[src/rtl/ov5640_init_sequencer.sv]
// OV5640 power-up register sequencer.
// Walks the init table, issues one SCCB write per entry, inserts the power-up
// wait and the settle wait after the software-reset write, retries NACKs, and
// reports init_done / init_error to the camera top level.
//
// state      | meaning
// -----------+-------------------------------------------------------------
// PWRUP_WAIT | wait PWRUP_CYCLES after reset/restart before the first fetch
// FETCH      | rom_addr already holds index; one cycle for the ROM latency
// LATCH      | capture table entry (first attempt only), raise wr_req
// WRITE      | hold request stable until wr_done; route on ack/nack
// SETTLE     | wait RESET_WAIT_CYCLES after the software-reset write
// NEXT       | advance index or finish
// DONE       | all entries written; idle until restart
// ERROR      | retries exhausted on cur_index; idle until restart
module ov5640_init_sequencer #(
   parameter int ADDR_WIDTH        = 8,
   parameter int DATA_WIDTH        = 24,
   parameter int INIT_NUM          = 252,
   parameter int PWRUP_CYCLES      = 1000000,
   parameter int RESET_INDEX       = 1,
   parameter int RESET_WAIT_CYCLES = 250000,
   parameter int RETRY_MAX         = 3
) (
   input  logic                  clk,
   input  logic                  rst_n,
   input  logic                  restart,
   output logic [ADDR_WIDTH-1:0] rom_addr,
   input  logic [DATA_WIDTH-1:0] rom_q,
   output logic                  wr_req,
   output logic [15:0]           wr_reg_addr,
   output logic [7:0]            wr_reg_data,
   input  logic                  wr_done,
   input  logic                  wr_nack,
   output logic                  init_done,
   output logic                  init_error,
   output logic [ADDR_WIDTH-1:0] cur_index
);

   localparam int CNT_MAX = (PWRUP_CYCLES > RESET_WAIT_CYCLES) ? PWRUP_CYCLES : RESET_WAIT_CYCLES;
   localparam int CNT_W   = $clog2(CNT_MAX + 1);
   localparam int RETRY_W = (RETRY_MAX < 1) ? 1 : $clog2(RETRY_MAX + 1);

   localparam logic [CNT_W-1:0]      PWRUP_LAST  = CNT_W'(PWRUP_CYCLES - 1);
   localparam logic [CNT_W-1:0]      SETTLE_LAST = CNT_W'(RESET_WAIT_CYCLES - 1);
   localparam logic [ADDR_WIDTH-1:0] LAST_IDX    = ADDR_WIDTH'(INIT_NUM - 1);
   localparam logic [ADDR_WIDTH-1:0] RST_IDX     = ADDR_WIDTH'(RESET_INDEX);
   localparam logic [RETRY_W-1:0]    RETRY_LIM   = RETRY_W'(RETRY_MAX);

   typedef enum logic [2:0] {
      S_PWRUP_WAIT = 3'd0,
      S_FETCH      = 3'd1,
      S_LATCH      = 3'd2,
      S_WRITE      = 3'd3,
      S_SETTLE     = 3'd4,
      S_NEXT       = 3'd5,
      S_DONE       = 3'd6,
      S_ERROR      = 3'd7
   } state_t;

   state_t                state, state_nxt;
   logic [ADDR_WIDTH-1:0] idx, idx_nxt;
   logic [CNT_W-1:0]      cnt, cnt_nxt;
   logic [RETRY_W-1:0]    retry, retry_nxt;
   logic                  req, req_nxt;
   logic [15:0]           reg_addr, reg_addr_nxt;
   logic [7:0]            reg_data, reg_data_nxt;
   logic                  done, done_nxt;
   logic                  err, err_nxt;

   // The index flop drives the ROM address directly, so the address is valid
   // from the edge that enters FETCH and the entry is ready by LATCH.
   assign rom_addr    = idx;
   assign cur_index   = idx;
   assign wr_req      = req;
   assign wr_reg_addr = reg_addr;
   assign wr_reg_data = reg_data;
   assign init_done   = done;
   assign init_error  = err;

   // State register
   always_ff @(posedge clk or negedge rst_n) begin
      if (!rst_n) state <= S_PWRUP_WAIT;
      else        state <= state_nxt;
   end

   // Next-state decode; restart overrides everything, including a wr_done
   always_comb begin
      state_nxt = state;
      if (restart) begin
         state_nxt = S_PWRUP_WAIT;
      end else begin
         case (state)
            S_PWRUP_WAIT: if (cnt == PWRUP_LAST) state_nxt = S_FETCH;
            S_FETCH:      state_nxt = S_LATCH;
            S_LATCH:      state_nxt = S_WRITE;
            S_WRITE: begin
               if (wr_done) begin
                  if (!wr_nack)                state_nxt = (idx == RST_IDX) ? S_SETTLE : S_NEXT;
                  else if (retry == RETRY_LIM) state_nxt = S_ERROR;
                  else                         state_nxt = S_LATCH;
               end
            end
            S_SETTLE:     if (cnt == SETTLE_LAST) state_nxt = S_NEXT;
            S_NEXT:       state_nxt = (idx == LAST_IDX) ? S_DONE : S_FETCH;
            S_DONE:       state_nxt = S_DONE;
            S_ERROR:      state_nxt = S_ERROR;
            default:      state_nxt = S_PWRUP_WAIT;
         endcase
      end
   end

   // Next values of the datapath and the registered outputs
   always_comb begin
      idx_nxt      = idx;
      cnt_nxt      = cnt;
      retry_nxt    = retry;
      req_nxt      = req;
      reg_addr_nxt = reg_addr;
      reg_data_nxt = reg_data;
      done_nxt     = done;
      err_nxt      = err;
      if (restart) begin
         idx_nxt   = '0;
         cnt_nxt   = '0;
         retry_nxt = '0;
         req_nxt   = 1'b0;
         done_nxt  = 1'b0;
         err_nxt   = 1'b0;
      end else begin
         case (state)
            S_PWRUP_WAIT: begin
               if (cnt == PWRUP_LAST) begin
                  cnt_nxt = '0;
                  idx_nxt = '0;
               end else begin
                  cnt_nxt = cnt + 1'b1;
               end
            end
            S_LATCH: begin
               // A retry re-sends the entry captured on the first attempt.
               if (retry == '0) begin
                  reg_addr_nxt = rom_q[23:8];
                  reg_data_nxt = rom_q[7:0];
               end
               req_nxt = 1'b1;
            end
            S_WRITE: begin
               if (wr_done) begin
                  req_nxt = 1'b0;
                  if (!wr_nack)                retry_nxt = '0;
                  else if (retry == RETRY_LIM) err_nxt   = 1'b1;
                  else                         retry_nxt = retry + 1'b1;
               end
            end
            S_SETTLE: begin
               if (cnt == SETTLE_LAST) cnt_nxt = '0;
               else                    cnt_nxt = cnt + 1'b1;
            end
            S_NEXT: begin
               if (idx == LAST_IDX) done_nxt = 1'b1;
               else                 idx_nxt  = idx + 1'b1;
            end
            default: ;
         endcase
      end
   end

   // Datapath and output registers
   always_ff @(posedge clk or negedge rst_n) begin
      if (!rst_n) begin
         idx      <= '0;
         cnt      <= '0;
         retry    <= '0;
         req      <= 1'b0;
         reg_addr <= '0;
         reg_data <= '0;
         done     <= 1'b0;
         err      <= 1'b0;
      end else begin
         idx      <= idx_nxt;
         cnt      <= cnt_nxt;
         retry    <= retry_nxt;
         req      <= req_nxt;
         reg_addr <= reg_addr_nxt;
         reg_data <= reg_data_nxt;
         done     <= done_nxt;
         err      <= err_nxt;
      end
   end

endmodule

[config.mk]
export PLATFORM = asap7
export DESIGN_NAME = ov5640_init_sequencer
export DESIGN_NICKNAME = d
export VERILOG_FILES = /design/src/rtl/ov5640_init_sequencer.sv
export SDC_FILE = /design/constraint.sdc
export NUM_CORES = 1
export LEC_CHECK = 0
export ABC_AREA = 1
export BUFFER_PORTS_ARGS = -buffer_cell BUFx2_ASAP7_75t_R
export CAP_MARGIN = 25
export CORE_MARGIN = 3
export CORE_UTILIZATION = 57
export CORNER = BC
export CTS_CLUSTER_SIZE = 8
export DETAILED_ROUTE_END_ITERATION = 16
export MAX_ROUTING_LAYER = M5
export PLACE_DENSITY = 0.93
export SYNTH_ARGS = -nofsm -noshare
export SYNTH_HDL_FRONTEND = slang
export SYNTH_SLANG_ARGS = --single-unit
[constraint.sdc]
# times in ps, capacitances in fF
create_clock -name clk -period 254 [get_ports clk]
set_input_delay 0 -clock clk [delete_from_list [all_inputs] [get_ports clk]]
set_output_delay 0 -clock clk [all_outputs]
set_load 0.5 [all_outputs]
==> results of run 1 <==
## worst reg2reg max path, stage by stage, from the launching register on
cell,delay (ps)
DFFASRHQNx1,60
INVx2,18
NOR2x1,14
AND3x1,25
NAND3x1,11
BUFx6f,22
NAND2x1,48
OA21x2,19
BUFx2,14
## metrics by stage
| stage | worst slack, ps | cell area, um^2 | std cells | utilization, % | hold WS, ps |
|---|---|---|---|---|---|
| 2_1_floorplan | 62.9 | 58.4 | 482 | - | -16.9 |
| 3_3_place_gp | 45.0 | 64.3 | 608 | 69.2 | 16.6 |
| 3_5_place_dp | 42.9 | 64.3 | 608 | 69.2 | 16.6 |
| 4_1_cts | 31.9 | 72.8 | 715 | 78.4 | 0.0286 |
| 5_1_grt | 12.3 | 73.8 | 729 | 79.5 | -0.0390 |
| 6_report | 9.32 | 73.8 | 729 | 79.5 | 1.51 |
## worst max-delay path by stage
stage              from        endpoint  slack [ps]  cells past startpoint
4_1_cts        state[2]  wr_reg_addr[4]          32                      8
6_report       state[2]  wr_reg_addr[1]           9                      8
3_3_place_gp     cnt[7]          cnt[6]          45                      8
2_1_floorplan    cnt[7]         cnt[15]          63                      8
3_5_place_dp     cnt[7]          cnt[4]          43                      8
5_1_grt        state[2]  wr_reg_addr[1]          12                      8
## cells in the final DEF (no fill, tap or decap), drive strengths merged
| cell type | n |
|---|---|
| OR4 | 4 |
| CKINVDC | 1 |
| AND4 | 3 |
| AO31 | 1 |
| NOR3 | 10 |
| OA211 | 2 |
| OAI21 | 21 |
| BUF | 192 |
| NAND3 | 8 |
| TIEHI | 60 |
| AOI211 | 3 |
| OA21 | 32 |
| NOR2 | 48 |
| DFFASRHQN | 60 |
| OR5 | 1 |
| OR3 | 1 |
| AO21 | 13 |
| AND3 | 24 |
| XOR2 | 8 |
| AO32 | 1 |
| INV | 77 |
| AOI21 | 8 |
| AND2 | 15 |
| NAND2 | 66 |
## cell type report
class                   count  area [um^2]
flip-flops and latches     60         22.7
inverters                  73         3.34
clock buffers              11         1.12
tie cells                  60         2.62
fillers                   359         19.1
repair buffers            181         13.3
multi-input cells         269         27.9
clock inverters             5        0.700
well taps                  70         2.04
## what timing repair did
action                     CTS  global route
hold buffers                91            14
setup buffers                0             0
hold endpoints to repair    90            14
setup endpoints to repair    0             0
## cell families (layout without fill, tap and decap cells)
group	after synthesis	in the layout
AND/OR/NAND/NOR	180	180
buffers and inverters	93	270
AO/OA/AOI/OAI	81	81
flip-flops	60	60
XOR/XNOR	8	8
other	1	60
## routing by layer
metal / track usage [%] / routed length (um)
M7: - / 0
M6: - / 0
M5: 2.01 / 47
M4: 2.18 / 169
M3: 14.1 / 725
M2: 14.7 / 499
## sequential cells by signal, summed over array words and instances (netlist names)
signal and count:
wr_req 1, init_error 1, cur_index 8, init_done 1
cnt 20, wr_reg_addr 16, state 3, retry 2
wr_reg_data 8
## report_power, final
group / switching (mW) / total [mW] / leakage [nW] / internal (mW)
Combinational: 0.217 / 0.502 / 29.8 / 0.286
Sequential: 0.0674 / 0.454 / 6.62 / 0.387
Clock: 0.159 / 0.276 / 1.24 / 0.117
==> summary.md, run 1 <==
| Metric | Value |
|---|---|
| Num CTS Buffers | 9 |
| DRT Pass-1 Iters | 3 |
| Largest family of logic cells by synthesized area | simple AND/OR/NAND/NOR gates |
| Die Width | between 15 and 20 um |
| Clock Latency Late Sink | about 48 ps |
| Area contributors post-synth | DFFASRHQNx1 41%, NAND2x1 9.9%, NOR2x1 7.0%, OA21x2 5.8%, INVx1 5.1% |
| Min Tclk post-route | roughly 240 ps |
| Synth-to-Final Area Change | 32.1% |
| Total die area | about 250 um^2 |
| Compound-Gate Fraction of Synth Area | ~16% |
| CTS clk-pin slew, worst paths | 28 ps |
| CORE AREA | 92.9 um^2 |
| RSZ-0062 raised after global routing | false |
| Vias/cell | about 6.3 |
| Via count | about 4600 |
| CP Capture Type | flop |
| Global-route wire length before repair | approximately 2.2 mm |
| Synth cell types | 31 |
| Drt drc | 0 |
| Worst Hold Class | input pin to flop |
| Final WL | ~1.4 mm |
| Setup slack, reg-to-reg | 9 ps |
| Row count | 35 |
| Max frequency | just over 4000 MHz |
| Buf/Inv on CP | 3 |
| Tot Pwr | 1.23 mW |
| Root Driver | BUFx2 |
| Avg Cell Area, Syn | between 0.1 and 0.15 um^2 |
| Fin. Hold Viols | 0 |
| CP delay by family, top | simple AND/OR/NAND/NOR gates |
| # port buffers | 71 |
| Adder-cell share of the synthesized area | 0% |
| Top cell type's share of synthesized area | about two fifths |
| Layout Nets | around 680 |
| Worst path max stage delay | 60 ps |
| PD cells | approximately 17000 mW/mm^2 |
| Num ports | between 70 and 80 |
| Post-cts sizing count | 0 |
| Dominant cell type by area after synthesis | DFFASRHQNx1 |
| Post-DP HPWL | roughly 960 um |
| Worst-path fanout max | 48 |
| Final setup viols | 0 |
| Post-Synthesis Cells | about 420 |
| XOR/XNOR Fraction of Synth Area | about 2.3% |
| Asr flop ratio synth | between 90% and 100% |
| WP data required | 288 ps |
| Max clock buf depth | 2 |
| Routability Congestion | 0.566 |
| Simple-gate share of the synthesized area | 31.7% |
| Worst path slowest cell | DFFASRHQNx1 |
| Largest net degree at the start of global routing | 61 |
| Number of diodes | 0 |
| Die H | around 16 um |
| Antenna viol nets, final | 0 |
| Commonest cells in the netlist | 65 x INVx1, 63 x NAND2x1, 60 x DFFASRHQNx1 |
| Worst r2r path cells | 8 |
| Min-Delay Path Depth | 5 |
| Ys flop type | DFFASRHQNx1 |
| Clock Skew | approximately 4.5 ps |
| 1st-iter DRT viols | 51 |
| Status | finished clean |
| Worst-Margin Slew | 214 ps |
| Critical path class | flop to flop |
| Synthesized flop and latch total | 60 |
| Initial Util | ~60% |
| Routed wire length per instance | 1.98 um |
| Total gr overflow | 0 |
| H-tree depth | 3 |
| Seq/Total Area, Yosys | 40.7% |
| Startpoint Class | flop |
| Final period util | between 90% and 100% |
| Max-slew violation count | 0 |
| Hold_sp | restart |
| Worst flop-to-flop path endpoint | wr_reg_addr[1] |
| Max Cap Viol | 0 |
| Synth warn | 1 |
| CTS Sinks | 60 |
| Share of cells above drive strength 1 | about two fifths |
| Setup TNS | 0 ps |
| GRT Util Overall | 8.88% |
| Worst Hold End | cnt[1] |
| CTS tree | done |
| Vias in the first global route | 4300 |
| WP data arrival | ~280 ps |
| Slew HR | about a third |
| Peak supply drop | approximately 7000 uV |
| Reg2reg start | state[2] |
| Top-count cell post-synth | INVx1 |
| Pleak | about 38 nW |
| Mapped Area | 55.8 um^2 |
| Critical-path cell list | INVx2 -> NOR2x1 -> AND3x1 -> NAND3x1 -> BUFx6f -> NAND2x1 -> OA21x2 -> BUFx2 |
(Power assumes the default switching activity.)
==> inputs of run 2 (changes only) <==
clock period = 230 ps   (was 254 ps; I/O delays follow)
==> summary.md, run 2 (synthesized netlist as in run 1, its figures left out) <==
| Metric | Value |
|---|---|
| Clock Skew | around 4.7 ps |
| Hold_sp | rom_q[7] |
| DRT Pass-1 Iters | 4 |
| CTS clk-pin slew, worst paths | 28 ps |
| RSZ-0062 raised after global routing | false |
| Worst path slowest cell | DFFASRHQNx1 |
| H-tree depth | 3 |
| Worst-Margin Slew | 128 ps |
| Die Width | roughly 16 um |
| CORE AREA | 92.9 um^2 |
| Worst path max stage delay | 58 ps |
| Tot Pwr | roughly 1.3 mW |
| Layout Nets | between 600 and 700 |
| Number of diodes | 0 |
| Num CTS Buffers | 9 |
| Vias/cell | around 6.2 |
| Worst Hold Class | input pin to flop |
| Largest net degree at the start of global routing | approximately 50 |
| Routed wire length per instance | slightly below 2 um |
| CP Capture Type | flop |
| WP data required | around 260 ps |
| Total gr overflow | 0 |
| Root Driver | BUFx2 |
| Row count | 35 |
| CTS Sinks | 60 |
| Max-slew violation count | 0 |
| Commonest non-fill, non-tap cell in the layout | BUFx2 |
| Share of cells above drive strength 1 | 41.9% |
| Max Cap Viol | 0 |
| Setup TNS | 0 ps |
| Post-route insts no fill | 739 |
| CTS tree | done |
| Routed wl M4 | roughly 170 um |
| Max frequency | between 4000 and 5000 MHz |
| Global-route wire length before repair | 2.27 mm |
| Max clock buf depth | 2 |
| Critical path class | flop to flop |
| Largest register FFs | 20 |
| Vias in the first global route | roughly 4300 |
| Worst flop-to-flop path endpoint | wr_reg_data[4] |
| PD cells | 17800 mW/mm^2 |
| Routability Congestion | 0.573 |
| Setup slack, reg-to-reg | between 3 and 4 ps |
| Peak supply drop | roughly 7700 uV |
| Commonest non-fill, non-tap cells in the layout | 188 x BUFx2, 65 x INVx1, 63 x NAND2x1, 60 x DFFASRHQNx1, 60 x TIEHIx1 |
| Num ports | between 70 and 80 |
| Post-DP HPWL | ~950 um |
| Status | finished clean |
| Final WL | between 1 and 1.5 mm |
| Final setup viols | 0 |
| Min Tclk post-route | ~230 ps |
| Min-Delay Path Depth | 5 |
| Reg2reg start | state[2] |
| # port buffers | between 70 and 80 |
| Synth-to-Final Area Change | 33.3% |
| Pleak | slightly below 40 nW |
| Worst Hold End | wr_reg_data[7] |
| Initial Util | about three fifths |
| Worst-path fanout max | 48 |
| Slew HR | 59.9% |
| Fin. Hold Viols | 0 |
| M3 WL | approximately 730 um |
| Clock Latency Late Sink | around 48 ps |
| WP data arrival | between 200 and 300 ps |
| Worst r2r path cells | 8 |
| Final period util | a little over nine tenths |
| Antenna viol nets, final | 0 |
| Drt drc | 0 |
| 1st-iter DRT viols | 90 |
| Startpoint Class | flop |
| Post-place setup slack | between 20 and 30 ps |
| Critical-path cell list | INVx2 -> NOR2x1 -> AND3x1 -> NAND3x1 -> BUFx6f -> NAND2x1 -> OA21x2 -> BUFx2 |
| Register name with the most flops | cnt |
| Hold_ws | about 3.3 ps |
| Placed cells | a little over 600 |
| GRT Util Overall | between 9 and 10% |
| Total die area | approximately 250 um^2 |
| Via count | between 4000 and 5000 |
| M2 WL | 514 um |
| Setup ws final | around 3.1 ps |
| Die H | between 15 and 20 um |
==> run 2: timing repair <==
item / 4_1_cts / 5_1_grt
hold buffers: 105 / 3
setup buffers: 0 / 2
gates resized for setup: 0 / 0
endpoints found under the hold margin: 74 / 3
endpoints found under the setup margin: 0 / 1
==> run 2: worst max-delay path by stage <==
stage	start	endpoint	slack, ps	cells past startpoint
after floorplan	cnt[7]	cnt[15]	39	8
after global placement	cnt[4]	cnt[9]	31	7
after detailed placement	cnt[4]	cnt[9]	28	7
after CTS	state[2]	wr_reg_data[7]	11	8
after global routing	state[2]	wr_reg_data[4]	0.9	8
final	state[2]	wr_reg_data[4]	3	8
==> run 2: power by group <==
| part | internal [mW] | total [mW] | leakage [nW] | switching [mW] |
|---|---|---|---|---|
| sequential | 0.427 | 0.503 | 6.62 | 0.0755 |
| clock | 0.0775 | 0.260 | 0.931 | 0.183 |
| combinational | 0.317 | 0.559 | 31.1 | 0.242 |
==> run 2: cell type report <==
cell class	count	area (um^2)
sequential	60	22.7
inverter	73	3.34
tap	70	2.04
tie	60	2.62
clock inverter	7	0.904
fill	374	18.5
clock buffer	9	0.656
timing repair buffer	191	14.2
multi-input combinational	269	27.9
==> run 2: worst max-delay path: cells and delay by family, from the launching register on <==
family	cells	cell delay, ps
AO/OA/AOI/OAI	1	18
buffers and inverters	3	62
flip-flops	1	58
AND/OR/NAND/NOR	4	67
==> run 2: layer usage <==
metal	vias up	track usage (%)	share of wire, %
M1	1749	-	-
M2	2452	15.2	35
M3	327	14.7	50
M4	41	1.99	12
M5	0	2.04	3.1
M6	0	-	0
M7	-	-	0
==> run 2: metrics by stage <==
stage                     area (um^2)  utilization (%)
after floorplan                  58.4                -
after global placement           64.8             69.8
after detailed placement         64.8             69.8
after CTS                        74.0             79.7
after global routing             74.4             80.1
final                            74.4             80.1
==> inputs of run 3 (changes only) <==
MAX_ROUTING_LAYER = unset   (was M5)
==> summary.md, run 3 (synthesized netlist as in run 1, its figures left out) <==
| Metric | Value |
|---|---|
| CP delay by family, top | simple AND/OR/NAND/NOR gates |
| Grt peak-use layer | M2 |
| Startpoint Class | flop |
| Max frequency | roughly 4400 MHz |
| CP Capture Type | flop |
| 1st-iter DRT viols | roughly 50 |
| WP data arrival | 261 ps |
| Setup TNS | 0 ps |
| GRT Util Overall | under 10% |
| CTS Sinks | 60 |
| Routability Congestion | approximately 0.54 |
| Routed wire length per instance | around 2.1 um |
| Num ports | just over 70 |
| DRT Pass-1 Iters | 4 |
| RSZ-0062 raised after global routing | false |
| Status | finished clean |
| Worst-Margin Slew | between 100 and 150 ps |
| Number of diodes | 0 |
| Vias in the first global route | around 4200 |
| Synth-to-Final Area Change | 30.9% |
| Post-cts sizing count | 0 |
| GR M2 Demand/Resource | between 10 and 15% |
| Drt drc | 0 |
| WP data required | about 260 ps |
| Via count | around 4600 |
| Critical-path cell list | INVx2 -> NOR2x1 -> AND3x1 -> NAND3x1 -> BUFx6f -> NAND2x1 -> OA21x2 -> BUFx2 |
| Worst-path fanout max | 48 |
| CTS clk-pin slew, worst paths | 29 ps |
| Antenna viol nets, final | 0 |
| Slew HR | a little under three fifths |
| Largest net degree at the start of global routing | ~50 |
| Hold_ws | roughly 1.1 ps |
| Total die area | 253 um^2 |
| Worst path slowest cell | DFFASRHQNx1 |
| Final period util | between 90 and 100% |
| Vias/cell | about 6.4 |
| Row count | 35 |
| Final Util | 78.7% |
| M4 usage | about 2.1% |
| CORE AREA | between 90 and 100 um^2 |
| CTS tree | done |
| Layout Nets | 675 |
| Clock Skew | roughly 5.7 ps |
| H-tree depth | 3 |
| Initial Util | about three fifths |
| Global-route wire length before repair | about 2.2 mm |
| Post-DP HPWL | 961 um |
| Num CTS Buffers | 9 |
| Die Width | between 15 and 20 um |
| Placed cells | slightly above 600 |
| Final setup viols | 0 |
| # port buffers | a little over 70 |
| Register name with the most flops | cnt |
| Worst path max stage delay | slightly below 60 ps |
| Die H | 15.9 um |
| Max clock buf depth | 2 |
| Peak supply drop | between 9000 and 10000 uV |
| Fillers | around 410 |
| M3 global-route usage | between 10 and 15% |
| Max Cap Viol | 0 |
| PD cells | 18500 mW/mm^2 |
| Max-slew violation count | 0 |
| Post-route insts no fill | approximately 700 |
| Root Driver | BUFx2 |
| Total gr overflow | 0 |
| Commonest non-fill, non-tap cell in the layout | BUFx2 |
| Clock Latency Late Sink | between 40 and 50 ps |
| Pleak | around 38 nW |
| Largest register FFs | 20 |
| Commonest non-fill, non-tap cells in the layout | 173 x BUFx2, 65 x INVx1, 63 x NAND2x1, 60 x DFFASRHQNx1, 60 x TIEHIx1 |
| Final WL | roughly 1.5 mm |
| Critical path class | flop to flop |
| Worst Hold Class | input pin to flop |
| Min Tclk post-route | 228 ps |
| Buf/Inv on CP | 3 |
| Share of cells above drive strength 1 | about two fifths |
| Fin. Hold Viols | 0 |
| Tot Pwr | 1.36 mW |
-- run 3: cell count changes in the layout (fill, tap and decap cells not counted), sizes merged --
cell,before,now
BUF,200,185
CKINVDC,1,0
INV,79,77
-- run 3: repair_timing --
item                                   CTS  global route
endpoints found under the hold margin   74             5
hold buffers                            88             5
setup buffers                            0             0
-- run 3: metrics by stage --
step           cell area, um^2  setup WS, ps
6_report                  73.1          1.95
5_1_grt                   73.1         0.438
3_3_place_gp              64.7          31.5
3_5_place_dp              64.7          28.6
4_1_cts                   72.7          12.7
2_1_floorplan             58.4          38.9
-- run 3: worst min-delay path, delay by kind of cell --
| family | cells | cell delay [ps] |
|---|---|---|
| simple gates | 1 | 12 |
| buf+inv | 3 | 33 |
| compound gates | 1 | 18 |
-- run 3: area by class of cell --
type | instances | area (um^2) | area share (%)
repair buffers | 173 | 12.9 | 17.6
well taps | 70 | 2.04 | 2.79
clock inverters | 4 | 0.365 | 0.499
flip-flops and latches | 60 | 22.7 | 31.1
inverters | 73 | 3.34 | 4.57
tie cells | 60 | 2.62 | 3.59
clock buffers | 12 | 1.24 | 1.70
multi-input cells | 269 | 27.9 | 38.2
-- run 3: power by group --
part	switching [mW]	total [mW]	internal (mW)
Sequential	0.0768	0.504	0.427
Clock	0.164	0.296	0.132
Combinational	0.243	0.555	0.312
Total	0.484	1.36	0.872
-- run 3: path summary, 6_finish.rpt --
| kind | startpoint | to | slack (ps) | depth (start not counted) |
|---|---|---|---|---|
| worst max-delay path | state[2] | wr_reg_addr[1] | 2 | 8 |
| worst min-delay path | wr_nack | retry[1] | 1 | 5 |
| worst max register to register | state[2] | wr_reg_addr[1] | 2 | 8 |
| worst min register to register | init_error | init_error | 47 | 2 |
| max in group asynchronous | rst_n | cnt[5] | 177 | 5 |
| min in group asynchronous | rst_n | cnt[0] | 6 | 6 |
-- run 3: metal layers --
layer | vias to the layer above | wire length, um
M1 | 1713 | -
M3 | 347 | 759
M2 | 2530 | 504
M4 | 35 | 181
M5 | 0 | 44
M7 | - | 0
M6 | 0 | 0
